[src/rtl/pqc_params_pkg.sv]
// Shared defaults for the polynomial sampling path and the sampler FSM state type.
package pqc_params_pkg;

  localparam int DEF_P    = 17;
  localparam int DEF_N    = 8;
  localparam int DEF_LOGN = 3;
  localparam int DEF_B    = 5;

  typedef enum logic [1:0] {
    ST_IDLE,
    ST_FRAME,
    ST_SAMPLE,
    ST_DONE
  } sampler_state_t;

endpackage

[src/rtl/poly_reject_sampler_if.sv]
// Random-word input stream plus coefficient write stream toward the polynomial store.
interface poly_reject_sampler_if
  import pqc_params_pkg::*;
#(
  parameter int b = DEF_B
);
  logic [2*b-1:0] rand_in;
  logic           rand_valid;
  logic           rand_ready;
  logic           poly_write;
  logic           coeff_valid;
  logic [b-1:0]   coeff_out;

  modport master (
    input  rand_in, rand_valid,
    output rand_ready, poly_write, coeff_valid, coeff_out
  );

  modport slave (
    output rand_in, rand_valid,
    input  rand_ready, poly_write, coeff_valid, coeff_out
  );
endinterface

[src/rtl/coeff_fifo2.sv]
// Two-entry in-order coefficient buffer; head falls through from the pushes when empty.
// Zero-cycle bypass, no internal backpressure: the caller keeps count + pushes - pop <= 2.
module coeff_fifo2
  import pqc_params_pkg::*;
#(
  parameter int b = DEF_B
) (
  input  logic         clk,
  input  logic         reset,
  input  logic         clr,
  input  logic         push0,
  input  logic [b-1:0] dat0,
  input  logic         push1,
  input  logic [b-1:0] dat1,
  input  logic         pop,
  output logic         avail,
  output logic [b-1:0] head,
  output logic [1:0]   cnt
);

  logic [b-1:0] mem [2];
  logic [b-1:0] q   [4];
  logic [2:0]   n;

  // Logical queue: stored entries first, then this cycle's pushes in candidate order.
  always_comb begin
    q[0] = mem[0];
    q[1] = mem[1];
    q[2] = '0;
    q[3] = '0;
    n    = {1'b0, cnt};
    if (push0) begin
      q[n[1:0]] = dat0;
      n         = n + 3'd1;
    end
    if (push1) begin
      q[n[1:0]] = dat1;
      n         = n + 3'd1;
    end
  end

  assign avail = (n != 3'd0);
  assign head  = q[0];

  always_ff @(posedge clk) begin
    if (reset || clr) begin
      cnt    <= 2'd0;
      mem[0] <= '0;
      mem[1] <= '0;
    end else if (pop && avail) begin
      mem[0] <= q[1];
      mem[1] <= q[2];
      cnt    <= 2'(n - 3'd1);
    end else begin
      mem[0] <= q[0];
      mem[1] <= q[1];
      cnt    <= n[1:0];
    end
  end

endmodule

[src/rtl/poly_reject_sampler.sv]
// Rejection sampler: splits random words into two candidates, keeps those below p, emits N per frame.
// First coefficient three cycles after start; rand_ready throttles the source, no downstream backpressure.
module poly_reject_sampler
  import pqc_params_pkg::*;
#(
  parameter int p    = DEF_P,
  parameter int N    = DEF_N,
  parameter int logN = DEF_LOGN,
  parameter int b    = DEF_B
) (
  input  logic                  clk,
  input  logic                  reset,
  input  logic                  start,
  poly_reject_sampler_if.master bus,
  output logic                  busy,
  output logic                  done,
  output logic [15:0]           reject_cnt
);

  localparam int RW = 2 * b;
  localparam logic [logN+1:0] N_W    = (logN+2)'(N);
  localparam logic [logN:0]   LAST_E = (logN+1)'(N - 1);
  localparam logic [b:0]      P_W    = (b+1)'(p);

  sampler_state_t state;

  logic [logN:0]   emitted;
  logic [logN:0]   emitted_next;
  logic [1:0]      fifo_cnt;
  logic [2:0]      cnt_next;
  logic [logN+1:0] issued;
  logic [b-1:0]    c0, c1, head;
  logic            ok0, ok1, xfer, push0, push1, pop, ready_next;
  logic [1:0]      rej_inc;
  logic [16:0]     rej_sum;
  logic [15:0]     reject_next;

  assign c0  = bus.rand_in[b-1:0];
  assign c1  = bus.rand_in[RW-1:b];
  assign ok0 = ({1'b0, c0} < P_W);
  assign ok1 = ({1'b0, c1} < P_W);

  assign issued = (logN+2)'(emitted) + (logN+2)'(fifo_cnt);
  assign xfer   = (state == ST_SAMPLE) && bus.rand_valid && bus.rand_ready;
  // Candidate 1 sees the slot candidate 0 may just have taken; surplus accepts are dropped silently.
  assign push0  = xfer && ok0 && (issued < N_W);
  assign push1  = xfer && ok1 && ((issued + (logN+2)'(push0)) < N_W);

  assign rej_inc     = 2'(xfer && !ok0) + 2'(xfer && !ok1);
  assign rej_sum     = {1'b0, reject_cnt} + 17'(rej_inc);
  assign reject_next = rej_sum[16] ? 16'hFFFF : rej_sum[15:0];

  assign emitted_next = emitted + (logN+1)'(pop);
  assign cnt_next     = 3'(fifo_cnt) + 3'(push0) + 3'(push1) - 3'(pop);
  assign ready_next   = (cnt_next <= 3'd1) &&
                        (((logN+2)'(emitted_next) + (logN+2)'(cnt_next)) < N_W);

  coeff_fifo2 #(.b(b)) u_fifo (
    .clk   (clk),
    .reset (reset),
    .clr   ((state == ST_IDLE) && start),
    .push0 (push0),
    .dat0  (c0),
    .push1 (push1),
    .dat1  (c1),
    .pop   (pop),
    .avail (pop),
    .head  (head),
    .cnt   (fifo_cnt)
  );

  always_ff @(posedge clk) begin
    if (reset) begin
      state           <= ST_IDLE;
      emitted         <= '0;
      bus.rand_ready  <= 1'b0;
      bus.poly_write  <= 1'b0;
      bus.coeff_valid <= 1'b0;
      bus.coeff_out   <= '0;
      busy            <= 1'b0;
      done            <= 1'b0;
      reject_cnt      <= '0;
    end else begin
      bus.coeff_valid <= pop;
      if (pop) bus.coeff_out <= head;
      emitted        <= emitted_next;
      bus.poly_write <= 1'b0;
      done           <= 1'b0;
      case (state)
        ST_IDLE: begin
          bus.rand_ready <= 1'b0;
          if (start) begin
            state          <= ST_FRAME;
            bus.poly_write <= 1'b1;
            busy           <= 1'b1;
            reject_cnt     <= '0;
            emitted        <= '0;
          end
        end
        ST_FRAME: begin
          state          <= ST_SAMPLE;
          bus.rand_ready <= 1'b1;
        end
        ST_SAMPLE: begin
          reject_cnt <= reject_next;
          if (pop && (emitted == LAST_E)) begin
            state          <= ST_DONE;
            bus.rand_ready <= 1'b0;
          end else begin
            bus.rand_ready <= ready_next;
          end
        end
        ST_DONE: begin
          done  <= 1'b1;
          busy  <= 1'b0;
          state <= ST_IDLE;
        end
        default: state <= ST_IDLE;
      endcase
    end
  end

endmodule

[src/flat_wrapper.sv]
// flat-port wrapper written by rule: the top's interface ports become plain ports
module poly_reject_sampler_flat import pqc_params_pkg::*;
#(
  parameter int p    = DEF_P,
  parameter int N    = DEF_N,
  parameter int logN = DEF_LOGN,
  parameter int b    = DEF_B
)
  (clk, reset, start, busy, done, reject_cnt, bus_rand_in, bus_rand_valid, bus_rand_ready, bus_poly_write, bus_coeff_valid, bus_coeff_out);
  poly_reject_sampler_if #(.b(b)) bus_i ();
  input  logic clk;
  input  logic reset;
  input  logic start;
  output logic busy;
  output logic done;
  output logic [15:0] reject_cnt;
  input wire logic [$bits(bus_i.rand_in)-1:0] bus_rand_in;
  input wire logic [$bits(bus_i.rand_valid)-1:0] bus_rand_valid;
  output wire logic [$bits(bus_i.rand_ready)-1:0] bus_rand_ready;
  output wire logic [$bits(bus_i.poly_write)-1:0] bus_poly_write;
  output wire logic [$bits(bus_i.coeff_valid)-1:0] bus_coeff_valid;
  output wire logic [$bits(bus_i.coeff_out)-1:0] bus_coeff_out;
  assign bus_i.rand_in = bus_rand_in;
  assign bus_i.rand_valid = bus_rand_valid;
  assign bus_rand_ready = bus_i.rand_ready;
  assign bus_poly_write = bus_i.poly_write;
  assign bus_coeff_valid = bus_i.coeff_valid;
  assign bus_coeff_out = bus_i.coeff_out;
  poly_reject_sampler #(.p(p), .N(N), .logN(logN), .b(b)) u_core (.clk(clk), .reset(reset), .start(start), .bus(bus_i), .busy(busy), .done(done), .reject_cnt(reject_cnt));
endmodule
[config.mk]
export PLATFORM = ihp-sg13g2
export DESIGN_NAME = poly_reject_sampler_flat
export DESIGN_NICKNAME = d
export VERILOG_FILES = /design/src/rtl/pqc_params_pkg.sv /design/src/rtl/poly_reject_sampler_if.sv /design/src/rtl/coeff_fifo2.sv /design/src/rtl/poly_reject_sampler.sv /design/src/flat_wrapper.sv
export SDC_FILE = /design/constraint.sdc
export NUM_CORES = 1
export LEC_CHECK = 0
export BUFFER_PORTS_ARGS = -buffer_cell sg13g2_buf_2
export CELL_PAD_IN_SITES_DETAIL_PLACEMENT = 0
export CELL_PAD_IN_SITES_GLOBAL_PLACEMENT = 1
export CORE_MARGIN = 20
export CORE_UTILIZATION = 46
export DETAILED_ROUTE_END_ITERATION = 10
export MAX_ROUTING_LAYER = Metal4
export PLACE_DENSITY = 0.85
export SYNTH_ARGS = -nofsm -noshare
export SYNTH_HDL_FRONTEND = slang
export SYNTH_SLANG_ARGS = --single-unit
[constraint.sdc]
create_clock -name clk -period 1.6 [get_ports clk]
set_clock_uncertainty 0.1 [all_clocks]
set_input_delay 0.24 -clock clk [delete_from_list [all_inputs] [get_ports clk]]
set_output_delay 0.24 -clock clk [all_outputs]
set_load 0.005 [all_outputs]
Word-level counts from Yosys, hierarchy flattened
Memories as Yosys holds them, arrays and structs flattened.
Index checks and enable logic that the tools add are counted.
{"block": "classes", "n_addsub": 12, "order_cmp": 10, "eq_ne": 6, "n_mux": 37, "bitwise_logic": 7, "n_reduce_logical": 25}
{"op": "$bwmux W20", "n": 2}
{"op": "$mux W20", "n": 2}
{"op": "$mux W16", "n": 2}
{"op": "$pmux W16 S2", "n": 1}
{"op": "$mux W5", "n": 6}
{"op": "$demux W5 S2", "n": 2}
{"op": "$add A16 B2 Y17", "n": 1}
{"op": "$lt A5 B4 Y1 const B", "n": 3}
{"op": "$logic_and A1 B1 Y1", "n": 13}
{"op": "$mux W1", "n": 12}
{"op": "$lt A5 B5 Y1 const B", "n": 2}
{"op": "$mux W4", "n": 2}
{"op": "$pmux W2 S4", "n": 1}
{"op": "$ge A3 B3 Y1 const B", "n": 2}
{"op": "$lt A3 B1 Y1 const B", "n": 2}
{"op": "$mux W2", "n": 3}
{"op": "$mux W3", "n": 2}
{"op": "$not A2 Y3", "n": 2}
{"op": "$reduce_and A2 Y1", "n": 3}
{"op": "$reduce_bool A3 Y1", "n": 2}
{"op": "$add A4 B2 Y5", "n": 1}
{"op": "$add A4 B3 Y5", "n": 1}
{"op": "$add A5 B1 Y5", "n": 1}
{"op": "$add A4 B1 Y4", "n": 1}
{"op": "21 further kinds", "n": 28}
{"block": "totals", "register_bits": 34, "ramBits": 10, "input_bits": 14, "out_inout_bits": 26, "memories": 1}
{"name": "u_core.u_fifo.mem", "words": 2, "word_bits": 5, "read_ports": 2, "rd_ports_with_merged_regs": 0, "write_ports": 2, "line": "coeff_fifo2.sv:21", "rtl": "logic [b-1:0] mem [2];"}

Depth between registers and ports, before layout
Gate-level depths: netlist of the first run.
{"block": "logic_depth", "word_depth": 16, "mapped_depth": 9, "depth_no_buf": 7}

Cells and area by module
From an unflattened synthesis of the first run, not the netlist that was laid out.
{"block": "hier_totals", "hier_cells": 398, "hier_area_um2": 5653.2}
{"module": "poly_reject_sampler", "instances": 1, "cells_each": 250, "area_each_um2": 3679.6}
{"module": "coeff_fifo2", "instances": 1, "cells_each": 148, "area_each_um2": 1973.7}

Worst setup path after synthesis of the first run
OpenSTA, ideal clock, no wires.
{"block": "synth_timing", "path_kind": "input to register", "from": "input bus_rand_in[6]", "to": "memory u_core.u_fifo.mem[0][8] (netlist bit)", "setup_time_ps": 132, "t_arrival_ps": 1226, "required_ps": 1368, "path_slack_ps": 142, "path_stages": 8, "n_path_buf": 1, "cell_sequence": "or4_2 -> nand2_1 -> nand4_1 -> a21o_1 -> buf_1 -> mux2_1 -> nor2_1 -> nor3_1"}
{"element": "start, declared", "line": "flat_wrapper.sv:17", "rtl": "input wire logic [$bits(bus_i.rand_in)-1:0] bus_rand_in;"}
{"element": "end, declared", "line": "coeff_fifo2.sv:21"}

==> results of run 1 <==
stage by stage:
step,total power (uW),utilization,cell area [um2],instances
6_report,2140,0.596,5980,441
5_1_grt,2220,0.596,5980,441
4_1_cts,2150,0.588,5910,434
3_5_place_dp,1680,0.573,5760,421
3_3_place_gp,1670,0.573,5760,421
2_1_floorplan,1610,-,5170,352
registers in the layout, indices dropped and copies added, names as in the netlist, 2 cells and up:
name,count
u_core.u_fifo.cnt,2
u_core.state,2
u_core.bus.coeff_out,5
u_core.u_fifo.mem,10
u_core.reject_cnt,16
u_core.emitted,4
path summary, 6_finish.rpt:
path,from,to,slack (ns),cells after the start
min,reset,u_core.done$_SDFF_PP0_,0.07,2
max reg2reg,u_core.emitted[2]$_SDFF_PP0_,u_core.u_fifo.mem[0][0]$_DFF_P_,0.05,9
max,u_core.emitted[2]$_SDFF_PP0_,u_core.u_fifo.mem[0][0]$_DFF_P_,0.05,9
min reg2reg,u_core.bus.coeff_out[2]$_SDFFE_PP0P_,u_core.bus.coeff_out[2]$_SDFFE_PP0P_,0.20,2
logic make-up (layout without fill, tap and decap cells):
logic type      Yosys count  in the layout  share of synthesized area
compound gates           61             61                      0.134
mux                      21             21                     0.0784
simple gates            150            150                      0.283
buf+inv                  26            115                     0.0414
flops                    44             44                      0.443
xor+xnor                  6              6                     0.0179
other cells               1             44                    0.00149
Yosys cell counts (8+ instances only):
master and count:
sg13g2_and2_1 8, sg13g2_dfrbpq_1 44, sg13g2_buf_1 10, sg13g2_inv_1 9, sg13g2_nor2_1 37, sg13g2_nor3_1 17
sg13g2_nand3_1 15, sg13g2_a21o_1 9, sg13g2_a21oi_1 24, sg13g2_nand2_1 25, sg13g2_mux2_1 21, sg13g2_o21ai_1 14
sg13g2_and4_1 8, sg13g2_nand2b_1 9
worst max-delay path: stages, from the launching register on:
cell	delay, ns
sg13g2_dfrbpq_1	0.23
sg13g2_and2_1	0.10
sg13g2_a22oi_1	0.14
sg13g2_buf_1	0.11
sg13g2_nand4_1	0.16
sg13g2_buf_2	0.17
sg13g2_mux2_1	0.14
sg13g2_mux2_1	0.14
sg13g2_nor2_1	0.09
sg13g2_nor3_1	0.06
per-layer routing:
layer	wire length, um	track usage	up-vias
Metal5	0	-	-
Metal2	5560	0.173	1101
Metal3	4150	0.105	36
Metal4	175	0	0
Metal1	-	-	1353
power by group:
part / switching (uW) / internal (uW)
registers: 6.50 / 1500
logic: 98.5 / 52.6
clock network: 265 / 215
total: 370 / 1770
what timing repair did:
| action | 4_1_cts | 5_1_grt |
|---|---|---|
| resized for setup | 0 | 4 |
| endpoints found under the setup margin | 0 | 22 |
| hold buffers | 0 | 0 |
| setup buffers | 0 | 7 |
cell type report:
cell class / count / share of cell area
Multi-Input combinational cell: 238 / 0.418
Clock inverter: 4 / 0.00364
Sequential cell: 44 / 0.361
Tie cell: 44 / 0.0534
Timing Repair Buffer: 93 / 0.135
Inverter: 9 / 0.00819
Clock buffer: 9 / 0.0218
==> metrics.md, run 1 <==
| Metric | Value |
|---|---|
| Outcome | complete, no violations |
| Share of the clock period used by the worst path after layout | 0.967 |
| Count of nets left with antenna violations after detail routing | 0 |
| Areal power density over the cells | 358 mW/mm2 |
| Final slew viol count | 0 |
| Synthesized area | 0.00486 mm2 |
| H-tree levels | 3 |
| Main area contributors after synthesis | sg13g2_dfrbpq_1 44%, sg13g2_mux2_1 7.8%, sg13g2_nor2_1 5.5% |
| Number of warning messages in the yosys log | 1 |
| Share of layout cells above drive strength 1 | 0.159 |
| Number of standard-cell rows in the floorplan | 26 |
| Maximum fanout along the worst path | 6 |
| Synthesized flop and latch total | 44 |
| Max clock buf depth | 2 |
| Initial core utilization | 0.484 |
| Final TNS setup | 0 ns |
| Worst skew pair latency | 0.23 ns |
| Pin count of the biggest net entering global routing | 9 |
| Required time of the critical path | 1.62 ns |
| Worst hold path class | input pin to flip-flop |
| Diodes inserted | 0 |
| Final hold vios | 0 |
| Worst hold slack | 0.0737 ns |
| Number of buffers added by the clock tree synthesis step | 9 |
| DRC violations left | 0 |
| Cell chosen for the clock root | sg13g2_buf_4 |
| Die Ht | 143 um |
| Antenna violations before repair | 0 |
| Final WL | 9880 um |
| Sequential cell area in the final layout | 0.00216 mm2 |
| Area share of the largest cell type after synthesis | 0.443 |
| Top library cells by usage in the layout, fill and taps aside | 46 x sg13g2_buf_2, 44 x sg13g2_buf_1, 44 x sg13g2_tiehi |
| Layout-stage area growth over the synthesis result | 23.1% |
| Timing-limited maximum frequency | 647 MHz |
| Count of pins on the block boundary | 40 |
| Gpl congestion | 0.573 |
| Final Net Count | 453 |
| Multi-input gate area | roughly 0.0025 mm2 |
| Dominant cell type by area after synthesis | sg13g2_dfrbpq_1 |
| DR vias/cell | 5.65 |
| Port buffer count | 39 |
| Worst IR drop on VDD | 2.72 mV |
| Max-fanout violation count | 0 |
| Avg Cell Area, Syn | 15.7 um2 |
| Count of different cell masters after synthesis | 33 |
| CP startpoint kind | flip-flop |
| Filler cells | 560 |
| Sequential fraction of the synthesis area | 0.443 |
| DP Worst Slack | -0.0124 ns |
| Leading cell type in the layout, fill and taps excluded | sg13g2_buf_2 |
| Core area | 0.0100 mm2 |
| Instance count of the mapped netlist | between 300 and 400 |
| GRT overflow | 0 |
| Most used DFF post-synth | sg13g2_dfrbpq_1 |
| Wire length of the first global-routing pass | 15500 um |
| Max-Cap Viols | 0 |
| Iteration-0 DRC count of the detailed router | 146 |
| Via count of the routed design | 2490 |
| Measured slew at the worst slew-check pin | 0.335 ns |
| Arrival time at the worst endpoint | 1.57 ns |
| Nature of the critical path endpoint | flip-flop |
| Minimum clock period after layout | around 1.5 ns |
| CTS tree | done |
| Router iterations before antenna repair | 4 |
| Static leakage | 0.278 uW |
| Slew margin rel. | 0.867 |
| Drt wl/cell | 22.4 um |
| Startpoint-to-endpoint class of the critical path | flip-flop to flip-flop |
| Global routing usage summed across all routing layers | 0.0938 |
| Floorplan die area | 0.0204 mm2 |
| Post-detail-place hpwl | 7710 um |
| X dimension of the die | 143 um |
| Clock-pin slew on the worst setup and hold paths | 0.05 ns |
| Final critical-path setup slack | 0.0534 ns |
| Tap cells | 0 |
| CTS sink cnt | 44 |
| Via count of the first global-routing pass | 2499 |
| Total setup violations reported at the end of the flow | 0 |
No activity file was read; power rests on OpenSTA's default activity.
==> run 2: changes to the inputs <==
CAP_MARGIN = 10   (was unset)
SETUP_SLACK_MARGIN = 0.4   (was unset)
==> run 2 against run 1 <==
  * Via count is 12% higher
  * Global-route usage is 0.72 points higher
  * Total power is 0.99% higher
  * Worst hold slack better by 0.079 ns
==> metrics.md, run 2 (synthesis results as in run 1) <==
| Metric | Value |
|---|---|
| CTS tree | done |
| H-tree levels | 3 |
| Router iterations before antenna repair | 4 |
| Drt wl/cell | between 20 and 25 um |
| Initial core utilization | 0.484 |
| Final WL | 10800 um |
| Maximum fanout along the worst path | 6 |
| Iteration-0 DRC count of the detailed router | 228 |
| Cell chosen for the clock root | sg13g2_buf_4 |
| Unrepaired setup endpoints after global routing | true |
| Largest Register | u_core.reject_cnt |
| Gpl congestion | 0.606 |
| Max clock buf depth | 2 |
| Wire length of the first global-routing pass | 16700 um |
| Top library cells by usage in the layout, fill and taps aside | 84 x sg13g2_buf_1, 50 x sg13g2_buf_2, 44 x sg13g2_tiehi |
| Largest regs | u_core.reject_cnt: 16 flops, u_core.u_fifo.mem: 10 flops, u_core.bus.coeff_out: 5 flops |
| DRC violations left | 0 |
| Final design instance area without fill | 0.00683 mm2 |
| Share of the clock period used by the worst path after layout | 0.928 |
| Measured slew at the worst slew-check pin | approximately 0.37 ns |
| Total setup violations reported at the end of the flow | 0 |
| Metal4 usage in global routing | 0.00186 |
| Cell area after placement | around 0.0058 mm2 |
| Minimum clock period after layout | 1.49 ns |
| Cell Count Post-Placement | 422 |
| CTS sink cnt | 44 |
| Fin util | 0.680 |
| Number of buffers inserted by hold repair at cts | 0 |
| Pin count of the biggest net entering global routing | 9 |
| Final slew viol count | 0 |
| Core area | 0.0100 mm2 |
| Final Net Count | 510 |
| Leading cell type in the layout, fill and taps excluded | sg13g2_buf_1 |
| Outcome | complete, no violations |
| Count of pins on the block boundary | 40 |
| Port buffer count | 39 |
| Post-detail-place hpwl | approximately 7600 um |
| Worst hold slack | 0.153 ns |
| Clock-pin slew on the worst setup and hold paths | 0.05 ns |
| Via count of the routed design | 2785 |
| Nature of the critical path endpoint | flip-flop |
| Max-fanout violation count | 0 |
| Metal3 track demand over resource in global routing | 0.108 |
| Diodes inserted | 0 |
| Startpoint-to-endpoint class of the critical path | flip-flop to flip-flop |
| Flip-flop count of the largest register after layout | 16 |
| Worst IR drop on VDD | 2.69 mV |
| Arrival time at the worst endpoint | 1.48 ns |
| CP startpoint kind | flip-flop |
| Timing-limited maximum frequency | 673 MHz |
| Areal power density over the cells | 316 mW/mm2 |
| Number of standard-cell rows in the floorplan | 26 |
| Global routing usage summed across all routing layers | 0.101 |
| Tap cells | 0 |
| DR vias/cell | 5.59 |
| Metal2 GRT Util | 0.191 |
| Slew margin rel. | 0.852 |
| Max-Cap Viols | 0 |
| Static leakage | 0.241 uW |
| Number of buffers added by the clock tree synthesis step | 9 |
| Count of nets left with antenna violations after detail routing | 0 |
| GRT overflow | 0 |
| Layout-stage area growth over the synthesis result | 40.6% |
| Final non-filler cell total | roughly 500 |
| Floorplan die area | 0.0204 mm2 |
| Final TNS setup | 0 ns |
| Antenna violations before repair | 0 |
| Required time of the critical path | 1.60 ns |
| Most utilized layer in the global route result | Metal2 |
| Die Ht | 143 um |
| X dimension of the die | 143 um |
| Worst hold path class | input pin to flip-flop |
| Final hold vios | 0 |
| Share of layout cells above drive strength 1 | 0.293 |
| Worst skew pair latency | 0.23 ns |
| Via count of the first global-routing pass | 2719 |
==> run 2: path summary, 6_finish.rpt <==
kind / end / cells past startpoint / startpoint / slack [ns]
min: u_core.reject_cnt[10]$_SDFFE_PP0P_ / 3 / reset / 0.15
max reg2reg: u_core.u_fifo.mem[0][9]$_DFF_P_ / 9 / u_core.u_fifo.cnt[0]$_SDFF_PP0_ / 0.11
max: u_core.u_fifo.mem[0][9]$_DFF_P_ / 9 / u_core.u_fifo.cnt[0]$_SDFF_PP0_ / 0.11
min reg2reg: u_core.bus.coeff_out[3]$_SDFFE_PP0P_ / 2 / u_core.bus.coeff_out[3]$_SDFFE_PP0P_ / 0.20
==> run 2: critical path, cell delays in order, from the launching register on <==
cell and delay (ns):
sg13g2_dfrbpq_2 0.20, sg13g2_a21o_1 0.12, sg13g2_a22oi_1 0.07, sg13g2_buf_2 0.13
sg13g2_buf_1 0.10, sg13g2_nand4_1 0.11, sg13g2_a21o_2 0.22, sg13g2_mux2_1 0.17
sg13g2_nor2_1 0.06, sg13g2_nor3_2 0.09
==> run 2: power by group <==
part           internal, uW  switching [uW]
clock network           214             251
registers              1500            5.95
logic                  72.0             112
total                  1790             369
==> run 2: what timing repair did <==
item	CTS	global route
setup endpoints to repair	40	40
cloned	0	0
pin swaps	36	27
setup buffers	34	29
resized for setup	45	34
==> run 2: cell type report <==
cell class	instances	area, um2
Clock buffer	9	131
Clock inverter	4	21.8
Fill cell	492	3220
Inverter	9	49.0
Multi-Input combinational cell	238	2730
Sequential cell	44	2180
Tie cell	44	319
Timing Repair Buffer	150	1400
==> run 2: layer usage <==
metal | wire [um] | vias up
Metal1 | - | 1464
Metal2 | 5940 | 1244
Metal3 | 4400 | 77
Metal4 | 450 | 0
Metal5 | 0 | -
==> run 2: through the flow <==
stage	setup WS [ns]	power, uW
after global placement	0.00879	1680
after global routing	0.0151	2240
after floorplan	0.181	1620
after detailed placement	-0.0228	1680
after CTS	0.179	2160
final	0.114	2160
==> run 3: changes to the inputs <==
CORE_UTILIZATION = 30   (was 46)
MAX_ROUTING_LAYER = unset   (was Metal4)
PLACE_DENSITY = 0.6   (was 0.85)
==> run 3 against run 2 <==
  * Highest routed layer unchanged
  * Final cell count is 1.0% higher
  * Via count decreased by 3.6%
  * First-iteration DRC count decreased by 59%
  * Sequential cell count did not move
  * Utilization shrank 24 points
==> metrics.md, run 3 (synthesis results as in run 1) <==
| Metric | Value |
|---|---|
| Leading cell type in the layout, fill and taps excluded | sg13g2_buf_1 |
| Worst reg2reg path depth | 9 |
| Measured slew at the worst slew-check pin | 0.208 ns |
| Port buffer count | 39 |
| Final WL | roughly 11000 um |
| Die Ht | 167 um |
| Floorplan die area | 0.0280 mm2 |
| Final Net Count | around 500 |
| Tap cells | 0 |
| Cell chosen for the clock root | sg13g2_buf_4 |
| Largest Register | u_core.reject_cnt |
| Largest regs | u_core.reject_cnt: 16 flops, u_core.u_fifo.mem: 10 flops, u_core.bus.coeff_out: 5 flops |
| GRT overflow | 0 |
| CP Buf/Inv Count | 2 |
| Iteration-0 DRC count of the detailed router | 94 |
| Global routing usage summed across all routing layers | 0.0527 |
| Worst hold path class | input pin to flip-flop |
| Share of the clock period used by the worst path after layout | 0.893 |
| Diodes inserted | 0 |
| Crit path max-delay family | compound AO/OA/AOI/OAI gates |
| Worst skew pair latency | 0.23 ns |
| Number of standard-cell rows in the floorplan | 32 |
| Count of pins on the block boundary | 40 |
| Wire length of the first global-routing pass | between 15000 and 20000 um |
| Top library cells by usage in the layout, fill and taps aside | 87 x sg13g2_buf_1, 63 x sg13g2_buf_2, 44 x sg13g2_tiehi |
| Drt wl/cell | ~22 um |
| Number of buffers added by the clock tree synthesis step | 9 |
| Layout-stage area growth over the synthesis result | 37.5% |
| Clock-pin slew on the worst setup and hold paths | 0.05 ns |
| Via count of the routed design | 2684 |
| Core area | 0.0153 mm2 |
| Max clock buf depth | 2 |
| Timing-limited maximum frequency | 700 MHz |
| Max stage delay on crit path | 0.21 ns |
| Slowest stage cell, crit path | sg13g2_a21o_2 |
| Final non-filler cell total | 503 |
| Total setup violations reported at the end of the flow | 0 |
| CTS sink cnt | 44 |
| Post-detail-place hpwl | about 8200 um |
| Number of buffers inserted by hold repair at cts | 0 |
| Gpl congestion | 0.508 |
| Antenna violations before repair | 0 |
| Cell Count Post-Placement | 436 |
| R2R Path Start | u_core.u_fifo.cnt[0]$_SDFF_PP0_ |
| Maximum fanout along the worst path | 6 |
| Required time of the critical path | 1.60 ns |
| Initial core utilization | 0.317 |
| Unrepaired setup endpoints after global routing | true |
| Hold Path End | u_core.reject_cnt[12]$_SDFFE_PP0P_ |
| CP Depth | 9 |
| Overall power after layout | 2200 uW |
| Via count of the first global-routing pass | 2789 |
| Capture point of the worst reg-to-reg path | u_core.u_fifo.mem[0][2]$_DFF_P_ |
| Worst IR drop on VDD | 6.80 mV |
| CP Cell Sequence | a21o_1, a22oi_1, buf_2, buf_2, nand4_1, a21o_2, mux2_1, nor2_2, nor3_2 |
| Worst Hold Launch | reset |
| Most numerous cell on the critical path | sg13g2_buf_2 |
| Router iterations before antenna repair | 5 |
| Areal power density over the cells | 329 mW/mm2 |
| X dimension of the die | roughly 170 um |
| Flip-flop count of the largest register after layout | 16 |
| Max-Cap Viols | 0 |
| DR vias/cell | between 5 and 6 |
| Outcome | complete, no violations |
| R2r setup slk | 0.17 ns |
| Nature of the critical path endpoint | flip-flop |
| Count of nets left with antenna violations after detail routing | 0 |
| Arrival time at the worst endpoint | around 1.4 ns |
| Max-fanout violation count | 0 |
| Cell count of the worst hold path | 2 |
| CP startpoint kind | flip-flop |
| CTS tree | done |
| H-tree levels | 3 |
| Share of layout cells above drive strength 1 | 0.286 |
| Final hold vios | 0 |
| Static leakage | 0.556 uW |
| Slew margin rel. | 0.917 |
| Final slew viol count | 0 |
| Startpoint-to-endpoint class of the critical path | flip-flop to flip-flop |
| Minimum clock period after layout | roughly 1.4 ns |
| DRC violations left | 0 |
| Filler cells | 1021 |
| Pin count of the biggest net entering global routing | 9 |
==> run 3: cell types whose count changed in the layout (fill, tap and decap cells not counted), sizes merged <==
cell  before  now
buf      159  164
==> run 3: power by group <==
part,switching [uW],internal [uW]
Combinational,110,66.2
Clock,276,236
Sequential,5.70,1500
==> run 3: layout make-up <==
cell class	instances	area, um2	area share
inverters	9	49.0	0.00733
flip-flops and latches	44	2180	0.326
clock inverters	4	21.8	0.00326
tie cells	44	319	0.0478
repair buffers	152	1280	0.192
clock buffers	12	152	0.0228
multi-input cells	238	2680	0.401
==> run 3: routing by layer <==
layer / up-vias / routed length [um] / global-route usage
Metal5: - / 0 / 0
Metal1: 1482 / - / -
Metal2: 1177 / 5730 / 0.124
Metal3: 25 / 5020 / 0.0902
Metal4: 0 / 119 / 0
==> run 3: worst max-delay path by stage <==
stage / slack [ns] / end / startpoint
after floorplan: 0.18 / u_core.reject_cnt[7]$_SDFFE_PP0P_ / bus_rand_in[3]
after global placement: -0.02 / u_core.reject_cnt[10]$_SDFFE_PP0P_ / bus_rand_in[1]
after detailed placement: -0.03 / u_core.u_fifo.mem[0][6]$_DFF_P_ / bus_rand_in[3]
after CTS: 0.16 / u_core.u_fifo.mem[0][2]$_DFF_P_ / u_core.u_fifo.cnt[0]$_SDFF_PP0_
after global routing: 0.06 / u_core.u_fifo.mem[0][5]$_DFF_P_ / u_core.emitted[0]$_SDFF_PP0_
final: 0.17 / u_core.u_fifo.mem[0][2]$_DFF_P_ / u_core.u_fifo.cnt[0]$_SDFF_PP0_
==> run 3: timing repair <==
action,in CTS,in global routing
pin swaps,30,30
gates resized for setup,34,35
cloned,0,0
setup endpoints to repair,40,40
setup buffers,30,21
==> run 3: through the flow <==
stage	TNS (ns)	worst slack (ns)	hold WS, ns	util	instance area [um2]
2_1_floorplan	0	0.181	0.185	-	5290
3_3_place_gp	-0.0324	-0.0158	0.193	0.383	5870
3_5_place_dp	-0.122	-0.0253	0.193	0.383	5870
4_1_cts	0	0.161	0.106	0.417	6390
5_1_grt	0	0.0640	0.101	0.436	6680
6_report	0	0.171	0.110	0.436	6680
